This design was run with modified .lib files in place of the original ASAP7 PDK's. Gate delays, capacitances and power were changed (see the excerpt below), so these are not the results of the original ASAP7. The PDK's .lef, .gds and wire RC files are unchanged.

==> config.mk <==
export PLATFORM = asap7
export DESIGN_NAME = regfile_dump
export DESIGN_NICKNAME = d
export VERILOG_FILES = /design/src/rtl/regfile_dump.sv
export SDC_FILE = /design/constraint.sdc
export NUM_CORES = 1
export LEC_CHECK = 0
export BC_NLDM_LIB_FILES = /design/modified/asap7sc7p5t_AO_RVT_FF_nldm_211120.lib /design/modified/asap7sc7p5t_INVBUF_RVT_FF_nldm_220122.lib /design/modified/asap7sc7p5t_OA_RVT_FF_nldm_211120.lib /design/modified/asap7sc7p5t_SIMPLE_RVT_FF_nldm_211120.lib /design/modified/asap7sc7p5t_SEQ_RVT_FF_nldm_220123.lib
export BUFFER_PORTS_ARGS = -buffer_cell BUFx2_ASAP7_75t_R
export CAP_MARGIN = 5
export CORE_MARGIN = 3
export CORE_UTILIZATION = 51
export CORNER = BC
export DETAILED_ROUTE_END_ITERATION = 10
export PLACE_DENSITY_LB_ADDON = 0.3
export SETUP_SLACK_MARGIN = 15.0
export SLEW_MARGIN = 20
export SYNTH_ARGS = -nofsm -noshare
export SYNTH_HDL_FRONTEND = slang
export SYNTH_SLANG_ARGS = --single-unit
export TNS_END_PERCENT = 50
==> constraint.sdc <==
# times in ps, capacitances in fF
create_clock -name clk -period 290 [get_ports clk]
set_clock_uncertainty 10 [all_clocks]
set_input_delay 14.5 -clock clk [delete_from_list [all_inputs] [get_ports clk]]
set_output_delay 14.5 -clock clk [all_outputs]
set_load 1 [all_outputs]
==> src/rtl/regfile_dump.sv <==
// Register-file dump sequencer: reads NUM_REGS registers through a debug port and streams (idx, data) records.
// Optional running-XOR checksum output enabled by defining REGDUMP_CHECKSUM_EN.
module regfile_dump #(
  parameter int unsigned NUM_REGS = 32,
  parameter int unsigned DATA_W   = 32,
  parameter int unsigned IDX_W    = 5,
  parameter int unsigned RD_LAT   = 1
) (
  input  logic              clk,
  input  logic              rst_n,
  input  logic              start,
  output logic              rf_rd_en,
  output logic [IDX_W-1:0]  rf_rd_addr,
  input  logic [DATA_W-1:0] rf_rd_data,
  output logic              out_valid,
  input  logic              out_ready,
  output logic [IDX_W-1:0]  out_idx,
  output logic [DATA_W-1:0] out_data,
  output logic              out_last,
  output logic              busy,
  output logic              done
`ifdef REGDUMP_CHECKSUM_EN
  ,
  output logic [DATA_W-1:0] csum
`endif
);

  localparam logic [2:0] S_IDLE    = 3'd0;
  localparam logic [2:0] S_READ    = 3'd1;
  localparam logic [2:0] S_WAIT    = 3'd2;
  localparam logic [2:0] S_PRESENT = 3'd3;
  localparam logic [2:0] S_DONE    = 3'd4;

  localparam logic [IDX_W-1:0] LAST_IDX = IDX_W'(NUM_REGS - 1);
  localparam logic [2:0]       LAT_INIT = (RD_LAT > 0) ? 3'(RD_LAT - 1) : 3'd0;

  logic [2:0]        state;
  logic [IDX_W-1:0]  idx;
  logic [2:0]        lat_cnt;
  logic [DATA_W-1:0] rd_sel;
  logic              handshake;

  // $0 is hard-wired zero; the read is still issued so record timing stays uniform.
  always_comb begin
    rd_sel = rf_rd_data;
    if (idx == '0) rd_sel = '0;
  end

  assign handshake = out_valid && out_ready;

  always_ff @(posedge clk or negedge rst_n) begin
    if (!rst_n) begin
      state    <= S_IDLE;
      idx      <= '0;
      lat_cnt  <= '0;
      out_data <= '0;
    end else begin
      case (state)
        S_IDLE: begin
          if (start) begin
            state <= S_READ;
            idx   <= '0;
          end
        end
        S_READ: begin
          if (RD_LAT == 0) begin
            out_data <= rd_sel;
            state    <= S_PRESENT;
          end else begin
            lat_cnt <= LAT_INIT;
            state   <= S_WAIT;
          end
        end
        S_WAIT: begin
          if (lat_cnt == '0) begin
            out_data <= rd_sel;
            state    <= S_PRESENT;
          end else begin
            lat_cnt <= lat_cnt - 3'd1;
          end
        end
        S_PRESENT: begin
          if (out_ready) begin
            if (idx == LAST_IDX) begin
              state <= S_DONE;
            end else begin
              idx   <= idx + 1'b1;
              state <= S_READ;
            end
          end
        end
        S_DONE: begin
          state <= S_IDLE;
          idx   <= '0;
        end
        default: state <= S_IDLE;
      endcase
    end
  end

  assign rf_rd_en   = (state == S_READ);
  assign rf_rd_addr = idx;
  assign out_valid  = (state == S_PRESENT);
  assign out_idx    = idx;
  assign out_last   = (state == S_PRESENT) && (idx == LAST_IDX);
  assign busy       = (state == S_READ) || (state == S_WAIT) || (state == S_PRESENT);
  assign done       = (state == S_DONE);

`ifdef REGDUMP_CHECKSUM_EN
  always_ff @(posedge clk or negedge rst_n) begin
    if (!rst_n) begin
      csum <= '0;
    end else if (state == S_IDLE && start) begin
      csum <= '0;
    end else if (handshake) begin
      csum <= csum ^ out_data;
    end
  end
`else
  logic unused_hs;
  assign unused_hs = handshake;
`endif

endmodule

==> asap7_excerpts/config.mk <==
# Excerpt of asap7/config.mk
# The design's config.mk overrides what is set with ?=.
export DONT_USE_CELLS          = *x1p*_ASAP7* *xp*_ASAP7*
export DONT_USE_CELLS          += SDF* ICG*
export IO_PLACER_H             ?= M4
export IO_PLACER_V             ?= M5
export PLACE_DENSITY ?= 0.60
export MIN_ROUTING_LAYER       ?= M2
export MIN_CLK_ROUTING_LAYER   ?= M4
export MAX_ROUTING_LAYER       ?= M7
==> asap7_excerpts/tech.lef <==
# Excerpt of asap7/lef/asap7_tech_1x_201209.lef
LAYER M1
  TYPE ROUTING ;
  DIRECTION VERTICAL ;
  PITCH 0.036 ;
  WIDTH 0.018 ;
END M1
LAYER M2
  TYPE ROUTING ;
  DIRECTION HORIZONTAL ;
  WIDTH 0.018 ;
  PITCH 0.045 0.036 ;
END M2
LAYER M3
  TYPE ROUTING ;
  DIRECTION VERTICAL ;
  PITCH 0.036 ;
  WIDTH 0.018 ;
END M3
LAYER M4
  TYPE ROUTING ;
  DIRECTION HORIZONTAL ;
  PITCH 0.048 ;
  WIDTH 0.024 ;
END M4
LAYER M5
  TYPE ROUTING ;
  DIRECTION VERTICAL ;
  PITCH 0.048 ;
  WIDTH 0.024 ;
END M5
LAYER M6
  TYPE ROUTING ;
  DIRECTION HORIZONTAL ;
  PITCH 0.064 ;
  WIDTH 0.032 ;
END M6
LAYER M7
  TYPE ROUTING ;
  DIRECTION VERTICAL ;
  PITCH 0.064 ;
  WIDTH 0.032 ;
  TYPE ROUTING ;
  DIRECTION VERTICAL ;
END M7
# Excerpt of asap7/lef/asap7sc7p5t_28_R_1x_220121a.lef
SITE asap7sc7p5t
  CLASS CORE ;
  SIZE 0.054 BY 0.270 ;
END asap7sc7p5t
==> asap7_excerpts/setRC.tcl <==
# Excerpt of asap7/setRC.tcl
# Resistance in kohm and capacitance in fF, per um of wire. Final timing uses extracted values instead.
set_layer_rc -layer M2 -resistance 4.62311E-02 -capacitance 1.84542E-01
set_layer_rc -layer M3 -resistance 3.63251E-02 -capacitance 1.53955E-01
set_layer_rc -layer M4 -resistance 2.03083E-02 -capacitance 1.89434E-01
set_layer_rc -layer M5 -resistance 1.93005E-02 -capacitance 1.71593E-01
set_layer_rc -layer M6 -resistance 1.18619E-02 -capacitance 1.76146E-01
set_layer_rc -layer M7 -resistance 1.25311E-02 -capacitance 1.47030E-01
set_wire_rc -signal -resistance 3.23151E-02 -capacitance 1.73323E-01
set_wire_rc -clock -resistance 5.13971E-02 -capacitance 1.44549E-01
==> asap7_excerpts/modified/cells.lib <==
/* modified .lib: these are not the original PDK's values */
/* An excerpt, not the whole library; the values are the modified ones that the flow read. It holds,
   for a selection of cell families, the type with the most total area after synthesis of the first
   run. It also covers part of the worst setup path after synthesis of the first run. Delay tables
   are given for some arcs of that path, cut to the rows and columns near its slews and loads. Where
   several tables fit an arc's edges, the slowest sets its delay; tables that set no delay on this
   path are left out. Further tables are examples, with their first few index points only. Units and
   nominal conditions, the same in each file, are given once. Everything else is left out. */
/* /design/modified/asap7sc7p5t_AO_RVT_FF_nldm_211120.lib (modified) */
library (asap7sc7p5t_AO_RVT_FF_nldm_211120) {
  delay_model : table_lookup;
  capacitive_load_unit (1,ff);
  leakage_power_unit : "1pW";
  time_unit : "1ps";
  voltage_unit : "1V";
  nom_voltage : 0.77;
  lu_table_template (delay_template_7x7_x1) {
    variable_1 : input_net_transition;
    variable_2 : total_output_net_capacitance;
  }
  power_lut_template (power_template_7x7_x1) {
    variable_1 : input_transition_time;
    variable_2 : total_output_net_capacitance;
  }
  cell (AO22x2_ASAP7_75t_R) {
    area : 0.1458;
    leakage_power () {
      value : 93.7012;
    }
    pin (Y) {
      direction : output;
      function : "(A1 * A2) + (B1 * B2)";
      timing () {
        related_pin : "A2";
        timing_sense : positive_unate;
        timing_type : combinational;
        when : "(A1 * !B1 * !B2)";
        cell_rise (delay_template_7x7_x1) {
          index_1 ("10, 20, 40");
          index_2 ("1.44, 2.88");
          values ( \
            "21.7772, 24.8235", \
            "25.2176, 28.2036", \
            "30.4514, 33.5284" \
          );
        }
      }
      internal_power () {
        related_pin : "B2";
        when : "(!A1 * !A2 * B1)";
        rise_power (power_template_7x7_x1) {
          index_1 ("5, 10, 20");
          index_2 ("1.44, 2.88");
          values ( \
            "0.214311, 0.223548", \
            "0.207532, 0.216227", \
            "0.202532, 0.208579" \
          );
        }
      }
    }
    pin (A1) {
      direction : input;
      capacitance : 0.675791;
    }
    pin (A2) {
      direction : input;
      capacitance : 0.734483;
    }
    pin (B1) {
      direction : input;
      capacitance : 0.71907;
    }
    pin (B2) {
      direction : input;
      capacitance : 0.765544;
    }
  }
}
/* /design/modified/asap7sc7p5t_INVBUF_RVT_FF_nldm_220122.lib (modified) */
library (asap7sc7p5t_INVBUF_RVT_FF_nldm_211120) {
  lu_table_template (delay_template_7x7_x1) {
    variable_1 : input_net_transition;
    variable_2 : total_output_net_capacitance;
  }
  power_lut_template (power_template_7x7_x1) {
    variable_1 : input_transition_time;
    variable_2 : total_output_net_capacitance;
  }
  cell (BUFx2_ASAP7_75t_R) {
    area : 0.0729;
    leakage_power () {
      value : 120.9;
    }
    pin (Y) {
      direction : output;
      function : "A";
      timing () {
        related_pin : "A";
        timing_sense : positive_unate;
        timing_type : combinational;
        cell_rise (delay_template_7x7_x1) {
          index_1 ("10, 20");
          index_2 ("2.88, 5.76, 11.52");
          values ( \
            "20.0183, 24.9426, 34.2529", \
            "23.2802, 28.1921, 37.5011" \
          );
        }
      }
    }
    pin (A) {
      direction : input;
      capacitance : 0.623205;
    }
  }
  cell (INVx1_ASAP7_75t_R) {
    area : 0.04374;
    leakage_power () {
      value : 22.5052;
    }
    pin (Y) {
      direction : output;
      function : "!A";
      timing () {
        related_pin : "A";
        timing_sense : negative_unate;
        timing_type : combinational;
        cell_rise (delay_template_7x7_x1) {
          index_1 ("5, 10");
          index_2 ("0.72, 1.44");
          values ( \
            "5.86879, 8.10032", \
            "7.5389, 10.0005" \
          );
        }
      }
      internal_power () {
        related_pin : "A";
        rise_power (power_template_7x7_x1) {
          index_1 ("5, 10");
          index_2 ("0.72, 1.44");
          values ( \
            "0.174848, 0.180077", \
            "0.168348, 0.171496" \
          );
        }
      }
    }
    pin (A) {
      direction : input;
      capacitance : 0.642693;
    }
  }
}
/* /design/modified/asap7sc7p5t_OA_RVT_FF_nldm_211120.lib (modified) */
library (asap7sc7p5t_OA_RVT_FF_nldm_211120) {
  lu_table_template (delay_template_7x7_x1) {
    variable_1 : input_net_transition;
    variable_2 : total_output_net_capacitance;
  }
  cell (OA21x2_ASAP7_75t_R) {
    area : 0.10206;
    leakage_power () {
      value : 85.243;
    }
    pin (Y) {
      direction : output;
      function : "(A1 * B) + (A2 * B)";
      timing () {
        related_pin : "A1";
        timing_sense : positive_unate;
        timing_type : combinational;
        cell_rise (delay_template_7x7_x1) {
          index_1 ("5, 10");
          index_2 ("1.44, 2.88");
          values ( \
            "23.0389, 26.7666", \
            "25.1917, 28.9203" \
          );
        }
      }
    }
    pin (A1) {
      direction : input;
      capacitance : 0.661642;
    }
    pin (A2) {
      direction : input;
      capacitance : 0.693884;
    }
    pin (B) {
      direction : input;
      capacitance : 0.680863;
    }
  }
}
/* /design/modified/asap7sc7p5t_SIMPLE_RVT_FF_nldm_211120.lib (modified) */
library (asap7sc7p5t_SIMPLE_RVT_FF_nldm_250407) {
  lu_table_template (delay_template_7x7) {
    variable_1 : input_net_transition;
    variable_2 : total_output_net_capacitance;
  }
  cell (AND3x1_ASAP7_75t_R) {
    area : 0.08748;
    cell_leakage_power : 85.7615;
    leakage_power () {
      value : 85.7615;
    }
    pin (Y) {
      direction : output;
      function : "(A * B * C)";
      timing () {
        related_pin : "A";
        timing_sense : positive_unate;
        timing_type : combinational;
        cell_rise (delay_template_7x7) {
          index_1 ("5, 10, 20");
          index_2 ("0.72, 1.44");
          values ( \
            "16.9965, 19.7588", \
            "18.3515, 21.0985", \
            "21.0374, 23.7988" \
          );
        }
      }
    }
    pin (A) {
      direction : input;
      capacitance : 0.868918;
    }
    pin (B) {
      direction : input;
      capacitance : 0.814555;
    }
    pin (C) {
      direction : input;
      capacitance : 0.858405;
    }
  }
  cell (NAND3x2_ASAP7_75t_R) {
    area : 0.2916;
    cell_leakage_power : 179.026;
    leakage_power () {
      value : 179.026;
    }
    pin (Y) {
      direction : output;
      function : "(!A) + (!B) + (!C)";
      timing () {
        related_pin : "B";
        timing_sense : negative_unate;
        timing_type : combinational;
        cell_rise (delay_template_7x7) {
          index_1 ("40, 80");
          index_2 ("1.44, 2.88, 5.76");
          values ( \
            "34.0952, 39.5271, 48.8281", \
            "46.6701, 53.6381, 65.7884" \
          );
        }
      }
    }
    pin (A) {
      direction : input;
      capacitance : 2.94892;
    }
    pin (B) {
      direction : input;
      capacitance : 2.87736;
    }
    pin (C) {
      direction : input;
      capacitance : 2.66965;
    }
  }
  cell (NOR2x1_ASAP7_75t_R) {
    area : 0.08748;
    cell_leakage_power : 60.5522;
    leakage_power () {
      value : 60.5522;
    }
    pin (Y) {
      direction : output;
      function : "(!A * !B)";
      timing () {
        related_pin : "A";
        timing_sense : negative_unate;
        timing_type : combinational;
        cell_rise (delay_template_7x7) {
          index_1 ("5, 10, 20");
          index_2 ("0.72, 1.44");
          values ( \
            "8.30596, 10.6185", \
            "9.79789, 12.1842", \
            "11.72, 14.5651" \
          );
        }
      }
    }
    pin (A) {
      direction : input;
      capacitance : 1.15481;
    }
    pin (B) {
      direction : input;
      capacitance : 1.17044;
    }
  }
  cell (OR4x2_ASAP7_75t_R) {
    area : 0.11664;
    pin (Y) {
      direction : output;
      function : "(A) + (B) + (C) + (D)";
      timing () {
        related_pin : "D";
        timing_sense : positive_unate;
        timing_type : combinational;
        cell_rise (delay_template_7x7) {
          index_1 ("20, 40, 80");
          index_2 ("2.88, 5.76, 11.52");
          values ( \
            "20.7365, 25.0795, 33.3408", \
            "24.9813, 29.3499, 37.6727", \
            "30.4171, 34.8281, 43.0786" \
          );
        }
      }
    }
    pin (A) {
      direction : input;
      capacitance : 0.656953;
    }
    pin (B) {
      direction : input;
      capacitance : 0.61397;
    }
    pin (C) {
      direction : input;
      capacitance : 0.611683;
    }
    pin (D) {
      direction : input;
      capacitance : 0.629715;
    }
  }
  cell (OR5x1_ASAP7_75t_R) {
    area : 0.11664;
    cell_leakage_power : 81.0724;
    leakage_power () {
      value : 81.0724;
    }
    pin (Y) {
      direction : output;
      function : "(A) + (B) + (C) + (D) + (E)";
    }
    pin (A) {
      direction : input;
      capacitance : 0.56734;
    }
    pin (B) {
      direction : input;
      capacitance : 0.522478;
    }
    pin (C) {
      direction : input;
      capacitance : 0.520474;
    }
    pin (D) {
      direction : input;
      capacitance : 0.52088;
    }
    pin (E) {
      direction : input;
      capacitance : 0.561649;
    }
  }
  cell (TIEHIx1_ASAP7_75t_R) {
    area : 0.04374;
    cell_leakage_power : 1.02052;
    leakage_power () {
      value : 1.02052;
    }
    pin (H) {
      direction : output;
      function : "1";
    }
  }
}
/* /design/modified/asap7sc7p5t_SEQ_RVT_FF_nldm_220123.lib (modified) */
library (asap7sc7p5t_SEQ_RVT_FF_nldm_220123) {
  lu_table_template (delay_template_7x7) {
    variable_1 : input_net_transition;
    variable_2 : total_output_net_capacitance;
  }
  power_lut_template (passive_power_template_7x1) {
    variable_1 : input_transition_time;
  }
  cell (DFFASRHQNx1_ASAP7_75t_R) {
    area : 0.37908;
    leakage_power () {
      value : 137.283;
    }
    pin (QN) {
      direction : output;
      function : "IQN";
      timing () {
        related_pin : "CLK";
        timing_sense : non_unate;
        timing_type : rising_edge;
        cell_fall (delay_template_7x7) {
          index_1 ("5, 10, 20");
          index_2 ("2.88, 5.76, 11.52");
          values ( \
            "77.1484, 93.0433, 118.677", \
            "79.6859, 95.5761, 121.209", \
            "84.3135, 100.204, 125.833" \
          );
        }
      }
    }
    pin (CLK) {
      direction : input;
      capacitance : 0.452837;
      internal_power () {
        when : "(!D * !RESETN * !SETN * !QN)";
        rise_power (passive_power_template_7x1) {
          index_1 ("5, 10");
          values ( \
            "0.344535, 0.33955" \
          );
        }
      }
    }
    pin (D) {
      direction : input;
      capacitance : 0.561086;
    }
    pin (RESETN) {
      direction : input;
      capacitance : 0.722618;
    }
    pin (SETN) {
      direction : input;
      capacitance : 1.04801;
    }
    ff (IQN,IQNN) {
      clear : "!SETN";
      clocked_on : "CLK";
      next_state : "!D";
      preset : "!RESETN";
    }
  }
}
(results with the modified .lib)
# --- Use of the excerpt's cells after synthesis of the first run ---
synth_cells_by_type:
  columns: ["cell_type", "count", "total_area_um2"]
  rows:
  - ["DFFASRHQNx1", 43, 16.300]
  - ["AO22x2", 30, 4.374]
  - ["INVx1", 44, 1.925]
  - ["AND3x1", 10, 0.875]
  - ["BUFx2", 9, 0.656]
  - ["OA21x2", 4, 0.408]
  - ["NOR2x1", 4, 0.350]
  - ["NAND3x2", 1, 0.292]
  - ["OR5x1", 2, 0.233]
  - ["OR4x2", 1, 0.117]
  - ["TIEHIx1", 1, 0.044]
  - ["other types (19)", 40, 4.534]
  - ["all cells", 189, 30.108]

# --- Slew, load and delay along the worst setup path after synthesis of the first run ---
# Ideal clock, no wire load.
synth_path_start:
  path_type: "register -> register"
  launch_clock_arrival_ps: 0.0
synth_arcs:
  columns: ["cell_type", "pins", "edges", "input_slew_ps", "fanout", "output_load_fF", "arc_delay_ps"]
  rows:
  - ["DFFASRHQNx1", "CLK to QN", "rise to fall", 0.0, 5, 6.06, 91.9]
  - ["NAND3x2", "B to Y", "fall to rise", 69.0, 3, 2.42, 47.7]
  - ["OR4x2", "D to Y", "rise to rise", 49.0, 6, 5.08, 29.6]
  - ["BUFx2", "A to Y", "rise to rise", 19.6, 10, 7.26, 30.5]
  - ["AO22x2", "A2 to Y", "rise to rise", 29.4, 1, 0.56, 25.8]
synth_capture:
  t_arrival_ps: 225.4
  required_ps: 255.6
  setup_slack_ps: 30.2

(results with the modified .lib)
==> flow_metrics.env, run 1 <==
export IMPL_yosys_warnings=1
export IMPL_hold_path_class="in -> reg"
export IMPL_placedInstanceArea_um2=39.42
export IMPL_synth_cell_types=30
export IMPL_grt_total_usage_pct=6.710
export IMPL_layout_drive_gt1_share_pct=60.75
export IMPL_fillCellCount=201
export IMPL_path_class="reg -> reg"
export IMPL_max_freq_ghz=3.667
export IMPL_leakage_nw=25.27
export IMPL_fin_setup_tns_ps=0
export IMPL_place_congestion=0.5219
export IMPL_cts_tree="done"
export IMPL_p_total_w=0.001147
export IMPL_rows=27
export IMPL_final_cell_mix="191 x BUFx2, 44 x INVx1, 43 x DFFASRHQNx1, 43 x TIEHIx1, 30 x AO22x2"
export IMPL_port_buffer_count=82
export IMPL_cp_start_kind="register"
export IMPL_slew_viol_final=0
export IMPL_wl_per_cell_um=2.230
export IMPL_cts_clk_slew_worst_paths_ps=33
export IMPL_worst_ir_drop_vdd_mv=6.437
export IMPL_rsz0062_at_grt="no"
export IMPL_final_area_um2=48.19
export IMPL_grt_pass1_wl_um=1596
export IMPL_ant_nets=0
export IMPL_grt_pass1_vias=2811
export IMPL_ys_flop_type="DFFASRHQNx1"
export IMPL_drt_initial_drc_count=81
export IMPL_ys_seq_area_share_pct=54.14
export IMPL_post_route_util_pct=86.81
export IMPL_setup_viol=0
export IMPL_wl_um=1075
export IMPL_synth_area_um2=30.11
export IMPL_end_kind="register"
export IMPL_dieArea_um2=187.2
export IMPL_worstPathMaxFanout=32
export IMPL_netlist_area_leader_share_pct=54.14
export IMPL_synth_largest_area_cell="DFFASRHQNx1"
export IMPL_cp_arrival_ps=292
export IMPL_synth_area_per_cell_um2=0.1593
export IMPL_first_pass_iters=4
export IMPL_grt_overflow_total=0
export IMPL_htree_levels=2
export IMPL_layout_cells_most_common="BUFx2"
export IMPL_required_ps=310
export IMPL_insertion_delay_ps=49
export IMPL_postSynthCellCount=189
export IMPL_timing_slew_headroom_pct=54.85
export IMPL_outcome="finished, final reports clean"
export IMPL_grt_max_degree=44
export IMPL_async_flop_share_pct=100.0
export IMPL_synth_seq_cells=43
export IMPL_drv_cap=0
export IMPL_post_route_min_period_ps=272.7
export IMPL_antenna_cells=0
export IMPL_boundaryPins=83
export IMPL_finalHoldViolCount=0
export IMPL_coreArea_um2=55.51
export IMPL_p_per_area_mw_per_mm2=23800
export IMPL_chipWidth_um=13.68
export IMPL_cts_buffers=5
export IMPL_drc=0
export IMPL_dpl_hpwl_um=632.3
export IMPL_synth_area_leaders="DFFASRHQNx1 54%, AO22x2 15%, INVx1 6.4%, AND3x1 2.9%, AO21x1 2.3%"
export IMPL_fin_crit_sh_pct=94.04
export IMPL_area_growth_pct=60.05
export IMPL_clk_path_buf_depth=2
export IMPL_clock_sinks=43
export IMPL_initial_utilization_pct=54.24
export IMPL_clock_root_buffer="BUFx2"
export IMPL_worst_pin_slew_ps=144.5
export IMPL_die_h_um=13.68
export IMPL_viasPerCell=6.210
export IMPL_num_vias=2993
export IMPL_nets=463
==> path summary, 6_finish.rpt <==
kind                                          start                       end  slack [ps]  depth (start not counted)
hold / removal                        rf_rd_data[4]   out_data[4]$_DFFE_PN0P_           3                          5
setup / recovery               state[0]$_DFFE_PN0P_   out_data[6]$_DFFE_PN0P_          17                          6
min in group asynchronous                     rst_n  out_data[27]$_DFFE_PN0P_           4                          4
hold reg to reg            out_data[18]$_DFFE_PN0P_  out_data[18]$_DFFE_PN0P_          63                          2
max in group asynchronous                     rst_n  out_data[25]$_DFFE_PN0P_         231                          4
setup reg to reg               state[0]$_DFFE_PN0P_   out_data[6]$_DFFE_PN0P_          17                          6
==> state kept, by name (all words and copies together) (netlist names) <==
register and flops:
out_data 32, lat_cnt 3, out_idx 5, state 3
==> repair_timing <==
| item | in CTS | in global routing |
|---|---|---|
| setup buffers | 2 | 1 |
| resized for setup | 0 | 2 |
| hold endpoints to repair | 82 | 3 |
| hold buffers | 101 | 3 |
| setup endpoints to repair | 4 | 8 |
| gates cloned | 0 | 0 |
==> cells in the mapped netlist (all sizes together), types with 2 or more instances <==
library cell  count
AND3             10
INV              44
AO221             2
BUF              14
OR3               3
NAND2             2
DFFASRHQN        43
AND4              2
AO21              8
AND2              6
AO22             32
OR5               2
NOR2              5
OA21              4
AOI21             2
==> final cells by class <==
| cell class | instances | area (um^2) | share of cell area, % |
|---|---|---|---|
| Timing Repair Buffer | 203 | 15.16 | 31.47 |
| Sequential cell | 43 | 16.30 | 33.83 |
| Clock buffer | 7 | 0.7144 | 1.483 |
| Clock inverter | 1 | 0.08748 | 0.1815 |
| Multi-Input combinational cell | 87 | 10.54 | 21.88 |
| Tap cell | 54 | 1.575 | 3.268 |
| Inverter | 44 | 1.925 | 3.994 |
| Tie cell | 43 | 1.881 | 3.903 |
==> power by group <==
group	switching (W)	leakage [nW]	internal, W
clock	0.0000717	0.770	0.0000539
sequential	0.0000344	3.43	0.000335
combinational	0.000331	21.1	0.000321
total	0.000437	25.3	0.000710
==> through the flow <==
stage               hold slack (ps)  cells  worst slack (ps)
floorplan                    -23.39    231             30.17
CTS                          -11.11    478             17.86
global route                 0.3077    482             15.79
finish                        2.783    482             17.30
global placement              16.88    367             24.58
detailed placement            17.02    367             21.17
==> cell families (layout without fill, tap and decap cells) <==
group	count (synthesis)	in the layout	synth area share (%)
compound gates	53	53	23.34
buf+inv	58	255	10.90
flops	43	43	54.14
other cells	1	43	0.1453
simple gates	34	34	11.48
==> critical path, cell delays in order, from the launching register on <==
cell and delay (ps):
DFFASRHQNx1 79, BUFx3 24, NAND3x2 18, OR4x2 44
NOR2x2 12, BUFx10 26, AO22x2 25
==> routing by layer <==
metal	vias to the layer above	global-route usage, %	wire length [um]
M6	0	0	0
M4	68	3.337	147
M3	288	13.77	528
M5	0	2.908	69
M1	1061	-	-
M7	-	0	0
M2	1576	12.64	328
Power figures use the tool's default switching activity.
==> run 2: changes to the inputs <==
--- a/config.mk
+++ b/config.mk
@@ -12,7 +12,7 @@
 export CORE_UTILIZATION = 51
 export CORNER = BC
 export DETAILED_ROUTE_END_ITERATION = 10
-export PLACE_DENSITY_LB_ADDON = 0.3
+export PLACE_DENSITY = 0.81
 export SETUP_SLACK_MARGIN = 15.0
 export SLEW_MARGIN = 20
 export SYNTH_ARGS = -nofsm -noshare
(results with the modified .lib)
==> run 2 against run 1 <==
  * Routed wire length up 13%
  * Cell area up 2.7%
  * First-iteration DRC count up 22%
  * Combinational power down 0.6%
  * Cell count up 3.5%
  * Critical endpoint is now out_data[22]$_DFFE_PN0P_
==> flow_metrics.env, run 2 (synthesis gave the netlist of run 1 again) <==
export IMPL_drv_cap=0
export IMPL_cts_clk_slew_worst_paths_ps=39
export IMPL_hold_path_startpoint="rf_rd_data[10]"
export IMPL_seqPwrFrac_pct=32.3
export IMPL_clkPwrFrac_pct=12.2
export IMPL_cp_arrival_ps=296
export IMPL_ant_nets=0
export IMPL_hold_path_end="out_data[10]$_DFFE_PN0P_"
export IMPL_m3_usage_pct=13.53
export IMPL_cp_top_family="flip-flops"
export IMPL_cp_start_kind="register"
export IMPL_grt_total_usage_pct=6.652
export IMPL_outcome="finished, final reports clean"
export IMPL_grtUsagem2_pct=12.27
export IMPL_path_class="reg -> reg"
export IMPL_antenna_cells=0
export IMPL_crit_buf_inv=1
export IMPL_finalHoldViolCount=0
export IMPL_fin_setup_tns_ps=0
export IMPL_coreArea_um2=55.51
export IMPL_r2r_cells=4
export IMPL_worst_pin_slew_ps=151.3
export IMPL_p_sw_w=0.0004541
export IMPL_layout_drive_gt1_share_pct=62.25
export IMPL_grt_most_used_layer="M3"
export IMPL_slowest_delay_ps=94
export IMPL_p_sw_share_pct=38.99
export IMPL_fin_crit_sh_pct=94.85
export IMPL_pre_cts_slack_ps=20.15
export IMPL_p_per_area_mw_per_mm2=23530
export IMPL_chipWidth_um=13.68
export IMPL_p_comb_share_pct=55.5
export IMPL_p_int_w=0.0007105
export IMPL_num_vias=3235
export IMPL_grt_use_m4_pct=2.945
export IMPL_p_total_w=0.001165
export IMPL_timing_slew_headroom_pct=52.73
export IMPL_nets=480
export IMPL_cts_buffers=5
export IMPL_first_pass_iters=4
export IMPL_rsz0062_at_grt="yes"
export IMPL_hold_path_class="in -> reg"
export IMPL_viasPerCell=6.483
export IMPL_largest_register="out_data"
export IMPL_max_freq_ghz=3.636
export IMPL_clock_root_buffer="BUFx2"
export IMPL_place_congestion=0.5333
export IMPL_insertion_delay_ps=51
export IMPL_rows=27
export IMPL_setup_viol=0
export IMPL_largest_register_ffs=32
export IMPL_wl_um=1216
export IMPL_clk_path_buf_depth=2
export IMPL_drt_initial_drc_count=99
export IMPL_finalWorstSetupSlack_ps=14.95
export IMPL_dieArea_um2=187.2
export IMPL_rr_startpoint="lat_cnt[1]$_DFFE_PN0P_"
export IMPL_htree_levels=2
export IMPL_leakage_nw=26.28
export IMPL_slew_viol_final=0
export IMPL_worst_ir_drop_vdd_mv=6.041
export IMPL_port_buffer_count=82
export IMPL_grt_pass1_wl_um=1573
export IMPL_r2r_end="out_data[22]$_DFFE_PN0P_"
export IMPL_clock_sinks=43
export IMPL_initial_utilization_pct=54.24
export IMPL_grt_overflow_total=0
export IMPL_grt_max_degree=44
export IMPL_worstPathMaxFanout=32
export IMPL_cp_slowest_cell="DFFASRHQNx1"
export IMPL_path_cells="NAND3x2, OR4x2, BUFx6f, AO22x2"
export IMPL_end_kind="register"
export IMPL_final_cell_mix="211 x BUFx2, 44 x INVx1, 43 x DFFASRHQNx1, 43 x TIEHIx1, 30 x AO22x2"
export IMPL_wl_per_cell_um=2.437
export IMPL_post_route_min_period_ps=275.1
export IMPL_boundaryPins=83
export IMPL_dpl_hpwl_um=643.4
export IMPL_grt_pass1_vias=2761
export IMPL_required_ps=311
export IMPL_drc=0
export IMPL_die_h_um=13.68
export IMPL_reg2reg_slack_ps=15
export IMPL_area_growth_pct=64.36
export IMPL_min_path_cells=5
export IMPL_layout_cells_most_common="BUFx2"
export IMPL_cts_tree="done"
==> run 2: cell types whose count changed in the layout (fill, tap and decap cells not counted), sizes merged <==
cell  previous run  this run
BUF            210       226
NOR2             5         6
==> run 2: repair_timing <==
action / CTS / global route
endpoints found under the hold margin: 82 / 23
setup buffers: 1 / 1
setup endpoints to repair: 35 / 33
gates resized for setup: 0 / 5
pin swaps: 0 / 2
hold buffers: 101 / 23
cloned: 0 / 1
==> run 2: routing by layer <==
layer	wire, um	share of wire [%]	up-vias
M7	0	0	-
M6	0	0	0
M5	80	6.6	0
M4	182	15	70
M3	612	50	389
M2	340	28	1679
M1	-	-	1097
==> run 2: worst max path at each step <==
stage                                start                  endpoint  depth (start not counted)
finish              lat_cnt[1]$_DFFE_PN0P_  out_data[22]$_DFFE_PN0P_                          4
global route        out_idx[4]$_DFFE_PN0P_                  out_last                          4
CTS                   state[0]$_DFFE_PN0P_  out_data[29]$_DFFE_PN0P_                          5
detailed placement    state[0]$_DFFE_PN0P_  out_data[20]$_DFFE_PN0P_                          4
global placement      state[0]$_DFFE_PN0P_    out_idx[1]$_DFFE_PN0P_                          5
floorplan           lat_cnt[1]$_DFFE_PN0P_   out_data[0]$_DFFE_PN0P_                          4
==> run 2: per-stage QoR <==
step                      std cells  hold WS, ps  cell area [um^2]  util, %
after global routing            499       -3.541             49.48    89.15
after detailed placement        364        17.05             39.10    70.45
after global placement          364        16.90             39.10    70.45
final                           499       0.2854             49.48    89.15
after CTS                       474       -12.97             47.46    85.50
after floorplan                 231       -23.39             31.94        -
==> run 2: worst reg2reg max path, stage delays in order, from the launching register on <==
cell and delay, ps:
DFFASRHQNx1 94, NAND3x2 51, OR4x2 33, BUFx6f 33, AO22x2 35
==> run 2: cell type report <==
| type | instances | area [um^2] |
|---|---|---|
| repair buffers | 219 | 16.21 |
| well taps | 54 | 1.575 |
| clock buffers | 7 | 0.8311 |
| inverters | 44 | 1.925 |
| flip-flops and latches | 43 | 16.30 |
| tie cells | 43 | 1.881 |
| multi-input cells | 88 | 10.69 |
| clock inverters | 1 | 0.07290 |
| fillers | 173 | 6.022 |
==> run 2: power by group through the flow <==
stage / clock network, W / registers (W) / logic (W)
after floorplan: 0 / 0.000380 / 0.000419
after global routing: 0.000147 / 0.000379 / 0.000675
final: 0.000142 / 0.000376 / 0.000647
after detailed placement: 0 / 0.000378 / 0.000569
after global placement: 0 / 0.000376 / 0.000564
after CTS: 0.000138 / 0.000369 / 0.000605
==> run 3: changes to the inputs <==
--- a/config.mk
+++ b/config.mk
@@ -8,11 +8,13 @@
 export BC_NLDM_LIB_FILES = /design/modified/asap7sc7p5t_AO_RVT_FF_nldm_211120.lib /design/modified/asap7sc7p5t_INVBUF_RVT_FF_nldm_220122.lib /design/modified/asap7sc7p5t_OA_RVT_FF_nldm_211120.lib /design/modified/asap7sc7p5t_SIMPLE_RVT_FF_nldm_211120.lib /design/modified/asap7sc7p5t_SEQ_RVT_FF_nldm_220123.lib
 export BUFFER_PORTS_ARGS = -buffer_cell BUFx2_ASAP7_75t_R
 export CAP_MARGIN = 5
+export CELL_PAD_IN_SITES_DETAIL_PLACEMENT = 1
+export CELL_PAD_IN_SITES_GLOBAL_PLACEMENT = 1
 export CORE_MARGIN = 3
-export CORE_UTILIZATION = 51
+export CORE_UTILIZATION = 40
 export CORNER = BC
 export DETAILED_ROUTE_END_ITERATION = 10
-export PLACE_DENSITY = 0.81
+export PLACE_DENSITY_LB_ADDON = 0.1
 export SETUP_SLACK_MARGIN = 15.0
 export SLEW_MARGIN = 20
 export SYNTH_ARGS = -nofsm -noshare
(results with the modified .lib)
==> run 3 against run 2 <==
  * Maximum frequency increased by 1.6%
  * Setup slack improved by 4.4 ps
  * Non-clock buffer count is 15 lower
  * Critical endpoint is now out_data[16]$_DFFE_PN0P_
  * Via count down 14%
  * Cell count decreased by 1.8%
  * Core utilization decreased by 22 points
  * Largest cell class unchanged
==> flow_metrics.env, run 3 (synthesis gave the netlist of run 1 again) <==
export IMPL_outcome="finished, final reports clean"
export IMPL_rr_startpoint="state[0]$_DFFE_PN0P_"
export IMPL_dieArea_um2=215.4
export IMPL_htree_levels=2
export IMPL_insertion_delay_ps=47
export IMPL_clock_root_buffer="BUFx2"
export IMPL_clk_path_buf_depth=2
export IMPL_fin_setup_tns_ps=0
export IMPL_placedInstanceArea_um2=39.63
export IMPL_finalHoldViolCount=0
export IMPL_timing_slew_headroom_pct=52.66
export IMPL_path_class="reg -> reg"
export IMPL_r2r_end="out_data[16]$_DFFE_PN0P_"
export IMPL_p_total_w=0.001120
export IMPL_path_cells="BUFx3, NAND3x2, OR4x2, NOR2x2, BUFx6f, AO22x1"
export IMPL_grt_pass1_wl_um=1585
export IMPL_leakage_nw=25.28
export IMPL_viasPerCell=5.706
export IMPL_max_freq_ghz=3.694
export IMPL_p_sw_w=0.0004268
export IMPL_port_buffer_count=82
export IMPL_wl_per_cell_um=2.220
export IMPL_layout_drive_gt1_share_pct=60.75
export IMPL_p_sw_share_pct=38.09
export IMPL_hold_path_class="in -> async"
export IMPL_die_h_um=14.68
export IMPL_grt_total_usage_pct=5.963
export IMPL_final_area_um2=48.23
export IMPL_largest_register="out_data"
export IMPL_initial_utilization_pct=41.63
export IMPL_cts_buffers=5
export IMPL_grt_max_degree=44
export IMPL_worst_ir_drop_vdd_mv=5.340
export IMPL_clock_sinks=43
export IMPL_clkPwrFrac_pct=8.3
export IMPL_worstPathMaxFanout=19
export IMPL_reg2reg_slack_ps=19
export IMPL_rsz0062_at_grt="yes"
export IMPL_coreArea_um2=72.32
export IMPL_drc=0
export IMPL_slowest_delay_ps=78
export IMPL_boundaryPins=83
export IMPL_slew_viol_final=0
export IMPL_dpl_hpwl_um=673.5
export IMPL_grt_pass1_vias=2816
export IMPL_fin_crit_sh_pct=93.34
export IMPL_rows=31
export IMPL_place_congestion=0.5198
export IMPL_num_vias=2796
export IMPL_cts_clk_slew_worst_paths_ps=31
export IMPL_grt_overflow_total=0
export IMPL_antenna_cells=0
export IMPL_seqPwrFrac_pct=33.2
export IMPL_cp_slowest_cell="DFFASRHQNx1"
export IMPL_cp_arrival_ps=288
export IMPL_chipWidth_um=14.68
export IMPL_p_per_area_mw_per_mm2=23230
export IMPL_area_growth_pct=60.19
export IMPL_setup_viol=0
export IMPL_first_pass_iters=2
export IMPL_nets=464
export IMPL_end_kind="register"
export IMPL_p_int_w=0.0006936
export IMPL_r2r_cells=6
export IMPL_drt_initial_drc_count=65
export IMPL_post_route_min_period_ps=270.7
export IMPL_layout_cells_most_common="BUFx2"
export IMPL_drv_cap=0
export IMPL_final_cell_mix="191 x BUFx2, 44 x INVx1, 43 x DFFASRHQNx1, 43 x TIEHIx1, 30 x AO22x2"
export IMPL_ant_nets=0
export IMPL_worst_pin_slew_ps=151.5
export IMPL_cp_start_kind="register"
export IMPL_cts_tree="done"
export IMPL_wl_um=1088
export IMPL_largest_register_ffs=32
export IMPL_p_comb_share_pct=58.5
export IMPL_required_ps=307
-- run 3: cell count changes in the layout (fill, tap and decap cells not counted), sizes merged --
cell,previous run,this run
BUF,226,210
NOR2,6,5
-- run 3: metal layers --
layer | global-route usage (%) | wire [um] | vias to the layer above
M7 | 0 | 0 | -
M6 | 0 | 0 | 0
M5 | 2.118 | 63 | 0
M4 | 3.191 | 129 | 47
M3 | 12.33 | 533 | 176
M2 | 11.34 | 361 | 1511
M1 | - | - | 1062
-- run 3: repair_timing --
item,CTS,global route
setup buffers,2,4
endpoints found under the setup margin,19,16
hold buffers,101,2
resized for setup,0,1
pin swaps,1,1
hold endpoints to repair,82,2
-- run 3: layout make-up --
cell class	count	area, um^2
tie cells	43	1.881
flip-flops and latches	43	16.30
fillers	609	24.09
repair buffers	204	15.27
clock buffers	6	0.4374
clock inverters	1	0.07290
inverters	44	1.925
well taps	62	1.808
multi-input cells	87	10.54
-- run 3: critical path, delay by kind of cell (launching register included) --
family | cells | cell delay [ps]
AOI/OAI and AO/OA | 1 | 24
and+or+nand+nor | 3 | 83
buffers and inverters | 2 | 51
DFF | 1 | 78
-- run 3: power by group through the flow --
stage / clock network, W / logic, W / registers [W]
final: 0.0000930 / 0.000656 / 0.000372
after global routing: 0.000101 / 0.000693 / 0.000376
after CTS: 0.0000971 / 0.000636 / 0.000369
after detailed placement: 0 / 0.000585 / 0.000378
after global placement: 0 / 0.000581 / 0.000376
after floorplan: 0 / 0.000419 / 0.000380
-- run 3: per-stage QoR --
step | setup WS (ps) | utilization, % | hold slack (ps) | std cells
2_1_floorplan | 30.17 | - | -23.39 | 231
3_3_place_gp | 21.64 | 54.80 | 16.89 | 374
3_5_place_dp | 21.26 | 54.80 | 17.06 | 374
4_1_cts | 15.23 | 65.93 | -10.88 | 484
5_1_grt | 12.03 | 66.69 | 1.927 | 490
6_report | 19.32 | 66.69 | 2.590 | 490
-- run 3: worst max path at each step --
stage                            from  cells past startpoint  slack [ps]                  endpoint
2_1_floorplan  lat_cnt[1]$_DFFE_PN0P_                      4          30   out_data[0]$_DFFE_PN0P_
3_3_place_gp   lat_cnt[0]$_DFFE_PN0P_                      5          22  out_data[16]$_DFFE_PN0P_
3_5_place_dp     state[0]$_DFFE_PN0P_                      5          21    out_idx[1]$_DFFE_PN0P_
4_1_cts        out_idx[3]$_DFFE_PN0P_                      4          15                  out_last
5_1_grt          state[0]$_DFFE_PN0P_                      6          12  out_data[16]$_DFFE_PN0P_
6_report         state[0]$_DFFE_PN0P_                      6          19  out_data[16]$_DFFE_PN0P_
